**src/rtl/dmem_arbiter_if.sv**
```systemverilog
// rtl/dmem_arbiter_if.sv - CPU, host and RAM side signals of the data memory arbiter
interface dmem_arbiter_if #(
  parameter int ADDR_W = 14,
  parameter int DATA_W = 32
) ();
  logic [ADDR_W-1:0] cpu_addr;
  logic [DATA_W-1:0] cpu_wdata;
  logic              cpu_we;
  logic              cpu_re;
  logic [DATA_W-1:0] cpu_rdata;
  logic              cpu_hold;

  logic              host_valid;
  logic              host_ready;
  logic              host_we;
  logic [ADDR_W-1:0] host_addr;
  logic [DATA_W-1:0] host_wdata;
  logic              host_rvalid;
  logic [DATA_W-1:0] host_rdata;

  logic [ADDR_W-1:0] mem_addr;
  logic [DATA_W-1:0] mem_wdata;
  logic              mem_we;
  logic [DATA_W-1:0] mem_rdata;

  // master: the arbiter itself
  modport master (
    input  cpu_addr, cpu_wdata, cpu_we, cpu_re,
    output cpu_rdata, cpu_hold,
    input  host_valid, host_we, host_addr, host_wdata,
    output host_ready, host_rvalid, host_rdata,
    output mem_addr, mem_wdata, mem_we,
    input  mem_rdata
  );

  modport slave (
    output cpu_addr, cpu_wdata, cpu_we, cpu_re,
    input  cpu_rdata, cpu_hold,
    output host_valid, host_we, host_addr, host_wdata,
    input  host_ready, host_rvalid, host_rdata,
    input  mem_addr, mem_wdata, mem_we,
    output mem_rdata
  );
endinterface

```
**src/rtl/dmem_arbiter.sv**
```systemverilog
// rtl/dmem_arbiter.sv - fixed-priority CPU/host arbiter for the single-port data RAM
// The host is guaranteed service by a one-cycle CPU hold after STARVE_LIMIT blocked cycles.
module dmem_arbiter #(
  parameter int ADDR_W       = 14,
  parameter int DATA_W       = 32,
  parameter int STARVE_LIMIT = 8,
  parameter int CNT_W        = 4
) (
  input  logic           clk,
  input  logic           rst,
  dmem_arbiter_if.master bus
);

  typedef enum logic {
    NORMAL = 1'b0,
    HOLD   = 1'b1
  } state_t;

  state_t            state_q, state_d;
  logic [CNT_W-1:0]  cnt_q, cnt_d, cnt_inc;
  logic [ADDR_W-1:0] last_addr_q;
  logic [DATA_W-1:0] last_wdata_q;
  logic              rd_p1_q;
  logic              rvalid_q;
  logic [DATA_W-1:0] hrdata_q;
  logic              cpu_gnt;
  logic              host_gnt;
  logic              blocked;

  assign cpu_gnt  = (state_q == NORMAL) && (bus.cpu_re || bus.cpu_we);
  assign host_gnt = !cpu_gnt && bus.host_valid;
  assign blocked  = bus.host_valid && !host_gnt;

  // With no owner the address/data bus keeps its last value to avoid needless toggling
  assign bus.mem_addr  = cpu_gnt ? bus.cpu_addr  : (host_gnt ? bus.host_addr  : last_addr_q);
  assign bus.mem_wdata = cpu_gnt ? bus.cpu_wdata : (host_gnt ? bus.host_wdata : last_wdata_q);
  assign bus.mem_we    = !rst && (cpu_gnt ? bus.cpu_we : (host_gnt && bus.host_we));
  assign bus.host_ready = !rst && host_gnt;

  assign bus.cpu_rdata   = bus.mem_rdata;
  assign bus.cpu_hold    = (state_q == HOLD);
  assign bus.host_rvalid = rvalid_q;
  assign bus.host_rdata  = hrdata_q;

  always_comb begin
    state_d = NORMAL;
    cnt_d   = '0;
    cnt_inc = (cnt_q == '1) ? cnt_q : cnt_q + CNT_W'(1);
    if (blocked) begin
      if ((state_q == NORMAL) && (STARVE_LIMIT != 0) && (cnt_inc == CNT_W'(STARVE_LIMIT))) begin
        state_d = HOLD;
        cnt_d   = '0;
      end else begin
        cnt_d = cnt_inc;
      end
    end
  end

  always_ff @(posedge clk or posedge rst) begin
    if (rst) begin
      state_q      <= NORMAL;
      cnt_q        <= '0;
      last_addr_q  <= '0;
      last_wdata_q <= '0;
      rd_p1_q      <= 1'b0;
      rvalid_q     <= 1'b0;
      hrdata_q     <= '0;
    end else begin
      state_q <= state_d;
      cnt_q   <= cnt_d;
      if (cpu_gnt) begin
        last_addr_q  <= bus.cpu_addr;
        last_wdata_q <= bus.cpu_wdata;
      end else if (host_gnt) begin
        last_addr_q  <= bus.host_addr;
        last_wdata_q <= bus.host_wdata;
      end
      // Host read: address in cycle N, RAM data in N+1, registered response in N+2
      rd_p1_q  <= host_gnt && !bus.host_we;
      rvalid_q <= rd_p1_q;
      if (rd_p1_q) begin
        hrdata_q <= bus.mem_rdata;
      end
    end
  end

endmodule
```
**src/flat_wrapper.sv**
```systemverilog
// flat-port wrapper written by rule: the top's interface ports become plain ports
module dmem_arbiter_flat 
#(
  parameter int ADDR_W       = 14,
  parameter int DATA_W       = 32,
  parameter int STARVE_LIMIT = 8,
  parameter int CNT_W        = 4
)
  (clk, rst, bus_cpu_addr, bus_cpu_wdata, bus_cpu_we, bus_cpu_re, bus_cpu_rdata, bus_cpu_hold, bus_host_valid, bus_host_we, bus_host_addr, bus_host_wdata, bus_host_ready, bus_host_rvalid, bus_host_rdata, bus_mem_addr, bus_mem_wdata, bus_mem_we, bus_mem_rdata);
  dmem_arbiter_if #(.ADDR_W(ADDR_W), .DATA_W(DATA_W)) bus_i ();
  input  logic clk;
  input  logic rst;
  input wire logic [$bits(bus_i.cpu_addr)-1:0] bus_cpu_addr;
  input wire logic [$bits(bus_i.cpu_wdata)-1:0] bus_cpu_wdata;
  input wire logic [$bits(bus_i.cpu_we)-1:0] bus_cpu_we;
  input wire logic [$bits(bus_i.cpu_re)-1:0] bus_cpu_re;
  output wire logic [$bits(bus_i.cpu_rdata)-1:0] bus_cpu_rdata;
  output wire logic [$bits(bus_i.cpu_hold)-1:0] bus_cpu_hold;
  input wire logic [$bits(bus_i.host_valid)-1:0] bus_host_valid;
  input wire logic [$bits(bus_i.host_we)-1:0] bus_host_we;
  input wire logic [$bits(bus_i.host_addr)-1:0] bus_host_addr;
  input wire logic [$bits(bus_i.host_wdata)-1:0] bus_host_wdata;
  output wire logic [$bits(bus_i.host_ready)-1:0] bus_host_ready;
  output wire logic [$bits(bus_i.host_rvalid)-1:0] bus_host_rvalid;
  output wire logic [$bits(bus_i.host_rdata)-1:0] bus_host_rdata;
  output wire logic [$bits(bus_i.mem_addr)-1:0] bus_mem_addr;
  output wire logic [$bits(bus_i.mem_wdata)-1:0] bus_mem_wdata;
  output wire logic [$bits(bus_i.mem_we)-1:0] bus_mem_we;
  input wire logic [$bits(bus_i.mem_rdata)-1:0] bus_mem_rdata;
  assign bus_i.cpu_addr = bus_cpu_addr;
  assign bus_i.cpu_wdata = bus_cpu_wdata;
  assign bus_i.cpu_we = bus_cpu_we;
  assign bus_i.cpu_re = bus_cpu_re;
  assign bus_cpu_rdata = bus_i.cpu_rdata;
  assign bus_cpu_hold = bus_i.cpu_hold;
  assign bus_i.host_valid = bus_host_valid;
  assign bus_i.host_we = bus_host_we;
  assign bus_i.host_addr = bus_host_addr;
  assign bus_i.host_wdata = bus_host_wdata;
  assign bus_host_ready = bus_i.host_ready;
  assign bus_host_rvalid = bus_i.host_rvalid;
  assign bus_host_rdata = bus_i.host_rdata;
  assign bus_mem_addr = bus_i.mem_addr;
  assign bus_mem_wdata = bus_i.mem_wdata;
  assign bus_mem_we = bus_i.mem_we;
  assign bus_i.mem_rdata = bus_mem_rdata;
  dmem_arbiter #(.ADDR_W(ADDR_W), .DATA_W(DATA_W), .STARVE_LIMIT(STARVE_LIMIT), .CNT_W(CNT_W)) u_core (.clk(clk), .rst(rst), .bus(bus_i));
endmodule
```
**config.mk**
```make
export PLATFORM = ihp-sg13g2
export DESIGN_NAME = dmem_arbiter_flat
export DESIGN_NICKNAME = d
export VERILOG_FILES = /design/src/rtl/dmem_arbiter_if.sv /design/src/rtl/dmem_arbiter.sv /design/src/flat_wrapper.sv
export SDC_FILE = /design/constraint.sdc
export NUM_CORES = 1
export LEC_CHECK = 0
export BUFFER_PORTS_ARGS = -buffer_cell sg13g2_buf_2
export CORE_UTILIZATION = 50
export CTS_CLUSTER_SIZE = 7
export DETAILED_ROUTE_END_ITERATION = 12
export PLACE_DENSITY = 0.95
export SLEW_MARGIN = 40
export SYNTH_ARGS = -nofsm -noshare
export SYNTH_HDL_FRONTEND = slang
export SYNTH_SLANG_ARGS = --single-unit
```
**constraint.sdc**
```tcl
create_clock -name clk -period 2.47 [get_ports clk]
set_input_delay 0 -clock clk [delete_from_list [all_inputs] [get_ports clk]]
set_output_delay 0 -clock clk [all_outputs]
set_load 0.01 [all_outputs]
```
==> results.txt, run 1 <==
Die area: 0.0242 mm2
Syn Nets: 411
Failing checks: fanout limit
Setup TNS: 0 ns
Insertion delay to the later sink of the worst-skew pair: 0.33 ns
Final setup viols: 0
DRT iter0 DRCs: 293
Fin cells: 661
Avg Cell Area, Syn: 25.9 um2
# DRC: 0
Status: complete, but fails checks
Relative max-transition margin: 87.9%
CP max stage cell: dlygate4sd3_1
CP max stage delay: 0.43 ns
Clk sink count: 85
Endpoints failing hold: 0
Clk_skew: 0.00506 ns
Synth area leaders: dfrbpq_1 57%, mux2_1 31%, buf_16 3.7%
Share of cells above drive strength 1: 39.8%
Top cell type by total area after synthesis: dfrbpq_1
WL Metal2: 13.5 mm
Critical path required time: 2.68 ns
Num tapcells: 0
WL final: 24.7 mm
Slew @ Worst Pin: 0.302 ns
WP buf/inv: 3
Seq/Total Area, Yosys: 57.3%
Worst vdd ir: 3320 uV
First-pass GRT wire length: 33.1 mm
Most frequent cells in the layout: 243 x buf_2, 126 x dlygate4sd3_1, 124 x mux2_1
DIE WIDTH: 156 um
Initial antenna violation count: 0
Final nets: 782
Total congestion overflow: 0
Metal3 wire length: 9.45 mm
Max-fanout violation count: 1
Crit Path Class: flip-flop to flip-flop
Crit path depth: 5
Count of max-cap constraint violations: 0
Worst setup SP type: flip-flop
Top_reg_cell synth: dfrbpq_1
Vias per cell: 5.92
Critical Path, Cell by Cell: nor2_1 -> buf_1 -> buf_1 -> mux2_1 -> dlygate4sd3_1
Fill cells: 427
Metal4 routed WL: 1.71 mm
CTS root buf: buf_4
CTS tree: built
Final Max Slew Viols: 0
Leakage: 295 nW
Yosys cell types: 21
CTS Buf Count: 17
R2r worst-path depth: 5
Area grow syn2layout: 59.2%
Dpl ws: 1.17 ns
Diode count: 0
RSZ-0062 raised after global routing: false
Most Frequent Cell on Critical Path: buf_1
Crit-path leading delay family: buffers and inverters
Util after Layout: 82.3%
Syn. warnings: 1
Minimum clock period: 1.86 ns
Placer Congestion: 0.615
Placed wire-length estimate: 15.0 mm
CTS clk-pin slew, worst paths: 0.04 ns
Fmax: 538 MHz
Max clock buf depth: 2
Chip height: 156 um
Routed wire per std cell: 37.3 um
Pwr dens: 319 mW/mm2
DR pass1 iterations: 4
Post-Syn Area: 0.00727 mm2
Share of the synthesized area in the top cell type: 57.3%
Worst setup margin: 0.610 ns
CP endpoint kind: flip-flop
# rows: 31
Vias: 3913
I/O Buffers: 243
Largest net degree at the start of global routing: 17
Yosys reg bits: 85
Core Box Area: 0.0141 mm2
Total GRT Usage: 12.7%
Htree depth: 4
# placed instances: 507
Fin crit share: 75.3%
HP Class: input port to flip-flop
Vias in the first global route: 3884
Hold depth: 3
Ports: 244
Synth Instances: 281
Most common cell after layout, fill and taps aside: buf_2
Detail Route Antenna Nets: 0
Initial Util: 51.7%
Crit path DAT: 2.07 ns
CP max FO: 8
==> through the flow <==
stage / total power, mW / hold slack, ns / area, um2
floorplan: 2.39 / 0.0353 / 7270
global route: 3.80 / 0.00284 / 11600
detailed placement: 2.65 / 0.135 / 9060
CTS: 3.63 / -0.123 / 11300
finish: 3.69 / 0.0299 / 11600
global placement: 2.62 / 0.135 / 9060
==> final cells by class <==
class	count	area, um2	share of cell area, %
clock buffer	17	392	3.39
clock inverter	11	59.9	0.518
inverter	2	10.9	0.0941
multi-input combinational	147	2460	21.3
sequential	85	4160	36.0
timing repair buffer	399	4480	38.7
==> worst reg2reg max path, stage by stage, from the launching register on <==
cell and delay, ns:
dfrbpq_1 0.25, nor2_1 0.28, buf_1 0.24, buf_1 0.29, mux2_1 0.26, dlygate4sd3_1 0.43
==> Yosys cell counts, types with 3 or more instances <==
| cell type | instances |
|---|---|
| nor2_1 | 4 |
| buf_16 | 6 |
| buf_4 | 3 |
| mux2_1 | 124 |
| buf_2 | 4 |
| nor3_1 | 3 |
| dfrbpq_1 | 85 |
| a21oi_1 | 4 |
| buf_1 | 32 |
==> sequential cells by signal, indices dropped and copies added (netlist names) <==
register,cells
u_core.bus.cpu_hold,1
u_core.bus.host_rdata,32
u_core.bus.host_rvalid,1
u_core.cnt_q,4
u_core.last_addr_q,14
u_core.last_wdata_q,32
u_core.rd_p1_q,1
==> layer usage <==
metal   GRT usage (%)  part of all wire, %
Metal4          0.587                  6.9
Metal3           17.2                   38
Metal2           35.2                   55
Metal5              0                    0
==> logic make-up (layout without fill, tap and decap cells) <==
logic type / count (synthesis) / after routing / share of synthesized area [%]
AND/OR/NAND/NOR: 18 / 18 / 2.27
buffers and inverters: 49 / 429 / 8.84
flip-flops: 85 / 85 / 57.3
AO/OA/AOI/OAI: 5 / 5 / 0.624
multiplexers: 124 / 124 / 31.0
==> path summary, 6_finish.rpt <==
check	start	to	slack (ns)
setup / recovery	u_core.bus.cpu_hold$_DFF_PP0_	u_core.last_addr_q[3]$_DFF_PP0_	0.61
min in group asynchronous	rst	u_core.bus.cpu_hold$_DFF_PP0_	0.09
hold / removal	bus_host_addr[8]	u_core.last_addr_q[8]$_DFF_PP0_	0.03
setup reg to reg	u_core.bus.cpu_hold$_DFF_PP0_	u_core.last_addr_q[3]$_DFF_PP0_	0.61
max in group asynchronous	rst	u_core.last_wdata_q[0]$_DFF_PP0_	1.75
hold reg to reg	u_core.cnt_q[0]$_DFF_PP0_	u_core.cnt_q[0]$_DFF_PP0_	0.31
==> report_power, final <==
part / internal [mW] / switching (mW) / total [mW]
registers: 2.05 / 0.0563 / 2.11
logic: 0.430 / 0.277 / 0.708
clock network: 0.501 / 0.368 / 0.870
total: 2.99 / 0.702 / 3.69
==> repair_timing <==
action,4_1_cts,5_1_grt
hold buffers,108,18
setup buffers,0,0
hold endpoints to repair,84,16
gates resized for setup,0,0
(Power assumes the default switching activity.)
==> inputs of run 2 (changes only) <==
--- a/config.mk
+++ b/config.mk
@@ -6,10 +6,10 @@
 export NUM_CORES = 1
 export LEC_CHECK = 0
 export BUFFER_PORTS_ARGS = -buffer_cell sg13g2_buf_2
-export CORE_UTILIZATION = 50
+export CORE_UTILIZATION = 46
 export CTS_CLUSTER_SIZE = 7
 export DETAILED_ROUTE_END_ITERATION = 12
-export PLACE_DENSITY = 0.95
+export PLACE_DENSITY = 0.91
 export SLEW_MARGIN = 40
 export SYNTH_ARGS = -nofsm -noshare
 export SYNTH_HDL_FRONTEND = slang
==> constraint.sdc (replaced) <==
create_clock -name clk -period 1.8 [get_ports clk]
set_input_delay 0 -clock clk [delete_from_list [all_inputs] [get_ports clk]]
set_output_delay 0 -clock clk [all_outputs]
set_load 0.01 [all_outputs]
==> results.txt, run 2 (synthesis results as in run 1) <==
Total congestion overflow: 0
Most common cell after layout, fill and taps aside: buf_2
Relative max-transition margin: 90.4%
Clk sink count: 85
Insertion delay to the later sink of the worst-skew pair: 0.33 ns
Crit path DAT: 1.73 ns
Share of cells above drive strength 1: 39.5%
Metal2 GRT Util: 28.2%
Ports: 244
CTS clk-pin slew, worst paths: 0.03 ns
Placed wire-length estimate: 14.9 mm
Worst vdd ir: 4890 uV
Final nets: 786
Crit Path Class: flip-flop to flip-flop
Max clock buf depth: 2
Vias in the first global route: 3910
Top Usage Layer GRT: Metal2
Detail Route Antenna Nets: 0
Fin cells: 665
Launching point of the worst reg2reg path: u_core.bus.cpu_hold$_DFF_PP0_
First-pass GRT wire length: 32.1 mm
DRT iter0 DRCs: 206
CP max FO: 8
# DRC: 0
Fill cells: 533
Largest net degree at the start of global routing: 17
Critical R2R Capture: u_core.last_wdata_q[12]$_DFF_PP0_
Clk_skew: 0.00253 ns
Metal4 routed WL: 660 um
Placer Congestion: 0.631
# rows: 32
Worst setup SP type: flip-flop
Initial antenna violation count: 0
Chip height: 161 um
I/O Buffers: 243
Area grow syn2layout: 59.7%
Setup TNS: 0 ns
Metal4 Resource Use GR: 0.158%
Metal3 wire length: 10.6 mm
CTS Buf Count: 17
Critical path destination: u_core.last_wdata_q[12]$_DFF_PP0_
Num tapcells: 0
Total GRT Usage: 11.3%
Diode count: 0
CP Launch Point: u_core.bus.cpu_hold$_DFF_PP0_
Final Total Pwr: 5.04 mW
Vias: 3689
Endpoints failing hold: 0
Core Box Area: 0.0152 mm2
DR pass1 iterations: 4
CTS root buf: buf_4
Status: complete, but fails checks
Slew @ Worst Pin: 0.241 ns
CTS tree: built
Fmax: 659 MHz
Fin crit share: 84.3%
Minimum clock period: 1.52 ns
Vias per cell: 5.55
Htree depth: 4
Most frequent cells in the layout: 243 x buf_2, 127 x dlygate4sd3_1, 124 x mux2_1
Pwr dens: 434 mW/mm2
Routed wire per std cell: 34.6 um
GR Layer Usage Metal3: 18.2%
Worst reg-to-reg setup slack: 0.28 ns
Max-fanout violation count: 1
Final setup viols: 0
Final Max Slew Viols: 0
WL Metal2: 11.8 mm
CP endpoint kind: flip-flop
HP Class: input port to flip-flop
WL final: 23.0 mm
Initial Util: 48.0%
Critical path required time: 2.01 ns
# placed instances: 510
R2r worst-path depth: 5
Leakage: 358 nW
DIE WIDTH: 161 um
RSZ-0062 raised after global routing: false
Count of max-cap constraint violations: 0
Die area: 0.0258 mm2
Failing checks: fanout limit
==> run 2: changes by cell type in the layout (fill, tap and decap cells not counted) <==
cell,change
buf_1,+3
dlygate4sd3_1,+1
==> run 2: worst max-delay path: stages (launching register included) <==
cell           delay, ns
dfrbpq_1            0.22
nor2_1              0.10
buf_1               0.20
buf_1               0.26
mux2_1              0.23
dlygate4sd3_1       0.39
==> run 2: through the flow <==
stage | util (%) | hold WS [ns] | setup slack, ns | cell area [um2]
2_1_floorplan | - | 0.0353 | 0.121 | 7270
5_1_grt | 76.6 | 0.00160 | 0.174 | 11600
3_5_place_dp | 59.9 | 0.135 | 0.680 | 9080
3_3_place_gp | 59.9 | 0.135 | 0.729 | 9080
6_report | 76.6 | 0.0113 | 0.283 | 11600
4_1_cts | 74.5 | -0.115 | 0.291 | 11300
==> run 2: what timing repair did <==
action | 4_1_cts | 5_1_grt
hold buffers | 108 | 19
endpoints found under the hold margin | 84 | 14
setup buffers | 0 | 0
resized for setup | 0 | 0
==> run 2: how the worst min path moves through the flow <==
stage	startpoint	end	slack (ns)	depth (start not counted)
floorplan	rst	bus_mem_we	0.04	1
global placement	bus_mem_rdata[5]	bus_cpu_rdata[5]	0.14	2
detailed placement	bus_mem_rdata[0]	bus_cpu_rdata[0]	0.13	2
CTS	bus_cpu_wdata[0]	u_core.last_wdata_q[0]$_DFF_PP0_	-0.12	2
global route	bus_host_wdata[23]	u_core.last_wdata_q[23]$_DFF_PP0_	0.002	3
finish	bus_host_wdata[23]	u_core.last_wdata_q[23]$_DFF_PP0_	0.01	3
==> run 2: routing by layer <==
metal | up-vias | share of wire, %
Metal3 | 102 | 46
Metal4 | 2 | 2.9
Metal2 | 1802 | 51
Metal5 | - | 0.0087
Metal1 | 1783 | -
==> run 2: report_power, final <==
group | switching, mW | internal [mW]
logic | 0.372 | 0.593
clock network | 0.489 | 0.688
registers | 0.0780 | 2.82
total | 0.939 | 4.10
==> run 2: cell type report <==
type	instances	area, um2	area share [%]
flip-flops and latches	85	4160	35.9
clock inverters	11	59.9	0.516
inverters	2	10.9	0.0938
repair buffers	403	4520	38.9
clock buffers	17	392	3.38
multi-input cells	147	2460	21.2
==> inputs of run 3 (changes only) <==
==> constraint.sdc (replaced) <==
create_clock -name clk -period 1.5 [get_ports clk]
set_input_delay 0 -clock clk [delete_from_list [all_inputs] [get_ports clk]]
set_output_delay 0 -clock clk [all_outputs]
set_load 0.01 [all_outputs]
==> results.txt, run 3 (synthesis results as in run 1) <==
Pwr dens: 522 mW/mm2
CTS root buf: buf_4
Hold depth: 3
Most common cell after layout, fill and taps aside: buf_2
Placer Congestion: 0.621
Failing checks: fanout limit
Int Pwr: 4.92 mW
Fill cells: 507
Die area: 0.0258 mm2
Chip height: 161 um
Placed wire-length estimate: 15.2 mm
Core Box Area: 0.0152 mm2
Final Total Pwr: 6.08 mW
Critical R2R Capture: u_core.last_wdata_q[10]$_DFF_PP0_
Total congestion overflow: 0
Vias in the first global route: 3898
I/O Buffers: 243
Multi-input gate area: 0.00246 mm2
Share of cells above drive strength 1: 40.8%
Vias per cell: 5.70
Most frequent cells in the layout: 251 x buf_2, 125 x dlygate4sd3_1, 124 x mux2_1
CTS clk-pin slew, worst paths: 0.04 ns
Endpoints failing hold: 0
R2r worst-path depth: 5
Crit Path Class: flip-flop to flip-flop
Final setup viols: 0
Worst reg-to-reg setup slack: 0.10 ns
Slew @ Worst Pin: 0.250 ns
Detail Route Antenna Nets: 0
Htree depth: 4
Clk_skew: 0.00422 ns
Reg power frac: 57.2%
Minimum clock period: 1.40 ns
Max clock buf depth: 2
First-pass GRT wire length: 33.3 mm
# rows: 32
Sw power: 1.16 mW
CTS Buf Count: 17
Total GRT Usage: 12.0%
Net Sw Frac: 19.1%
Clk sink count: 85
HP Class: input port to flip-flop
Final Max Slew Viols: 0
Ports: 244
Num tapcells: 0
CTS tree: built
DR pass1 iterations: 4
Hold_sp: bus_host_wdata[18]
Clk network pwr share: 23.5%
Setup TNS: 0 ns
# DRC: 0
Worst setup margin: 0.103 ns
Hold EP: u_core.last_wdata_q[18]$_DFF_PP0_
Relative max-transition margin: 90.0%
Initial Util: 48.0%
Initial antenna violation count: 0
Leakage: 360 nW
Fmax: 716 MHz
Register area: 0.00416 mm2
Area grow syn2layout: 60.2%
Dpl ws: 0.377 ns
Worst vdd ir: 6400 uV
Status: complete, but fails checks
CP endpoint kind: flip-flop
Max-fanout violation count: 1
Crit path DAT: 1.61 ns
Critical path required time: 1.71 ns
DIE WIDTH: 161 um
Launching point of the worst reg2reg path: u_core.bus.cpu_hold$_DFF_PP0_
Fin crit share: 93.1%
Count of max-cap constraint violations: 0
Logic pwr share: 19.3%
Routed wire per std cell: 36.5 um
Largest net degree at the start of global routing: 17
Diode count: 0
CP max FO: 8
DRT iter0 DRCs: 308
Vias: 3813
Final nets: 790
RSZ-0062 raised after global routing: false
Insertion delay to the later sink of the worst-skew pair: 0.33 ns
Worst setup SP type: flip-flop
WL final: 24.4 mm
-- run 3: worst max-delay path by stage --
stage | startpoint | end | slack [ns]
2_1_floorplan | rst | u_core.bus.cpu_hold$_DFF_PP0_ | 0.55
3_3_place_gp | u_core.bus.cpu_hold$_DFF_PP0_ | u_core.last_wdata_q[21]$_DFF_PP0_ | 0.42
3_5_place_dp | u_core.bus.cpu_hold$_DFF_PP0_ | u_core.last_wdata_q[28]$_DFF_PP0_ | 0.38
4_1_cts | u_core.bus.cpu_hold$_DFF_PP0_ | u_core.last_wdata_q[30]$_DFF_PP0_ | 0.003
5_1_grt | u_core.bus.cpu_hold$_DFF_PP0_ | u_core.last_wdata_q[26]$_DFF_PP0_ | 0.03
6_report | u_core.bus.cpu_hold$_DFF_PP0_ | u_core.last_wdata_q[10]$_DFF_PP0_ | 0.10
-- run 3: final cells by class --
cell class | instances | share of cell area, %
Sequential cell | 85 | 35.8
Multi-Input combinational cell | 147 | 21.1
Inverter | 2 | 0.109
Clock buffer | 17 | 3.37
Clock inverter | 11 | 0.514
Timing Repair Buffer | 407 | 39.1
-- run 3: repair_timing --
item | CTS | global route
resized for setup | 0 | 7
endpoints found under the setup margin | 0 | 54
hold endpoints to repair | 87 | 15
hold buffers | 111 | 14
setup buffers | 0 | 0
-- run 3: worst max-delay path: stages (launching register included) --
cell and delay (ns):
dfrbpq_1 0.22, nor2_1 0.10, buf_2 0.15, buf_2 0.18, mux2_1 0.21, dlygate4sd3_1 0.41
-- run 3: routing by layer --
| layer | GRT usage [%] | vias to the layer above | wire length (um) | share of wire [%] |
|---|---|---|---|---|
| Metal1 | - | 1795 | - | - |
| Metal5 | 0 | - | 6 | 0.025 |
| Metal2 | 30.6 | 1859 | 12800 | 52 |
| Metal4 | 1.40 | 2 | 1340 | 5.5 |
| Metal3 | 17.6 | 157 | 10300 | 42 |
-- run 3: metrics by stage --
| step | cells | area (um2) | hold slack, ns | utilization [%] |
|---|---|---|---|---|
| 5_1_grt | 669 | 11600 | 0.00491 | 76.8 |
| 6_report | 669 | 11600 | 0.0144 | 76.8 |
| 3_3_place_gp | 516 | 9130 | 0.135 | 60.3 |
| 4_1_cts | 655 | 11400 | -0.111 | 75.2 |
| 2_1_floorplan | 281 | 7270 | 0.0353 | - |
| 3_5_place_dp | 516 | 9130 | 0.137 | 60.3 |
-- run 3: power by group through the flow --
| stage | logic (mW) | registers, mW | clock network, mW |
|---|---|---|---|
| floorplan | 0.421 | 3.51 | 0 |
| global placement | 0.850 | 3.48 | 0 |
| detailed placement | 0.874 | 3.49 | 0 |
| CTS | 1.09 | 3.46 | 1.44 |
| global route | 1.23 | 3.49 | 1.54 |
| finish | 1.17 | 3.47 | 1.43 |
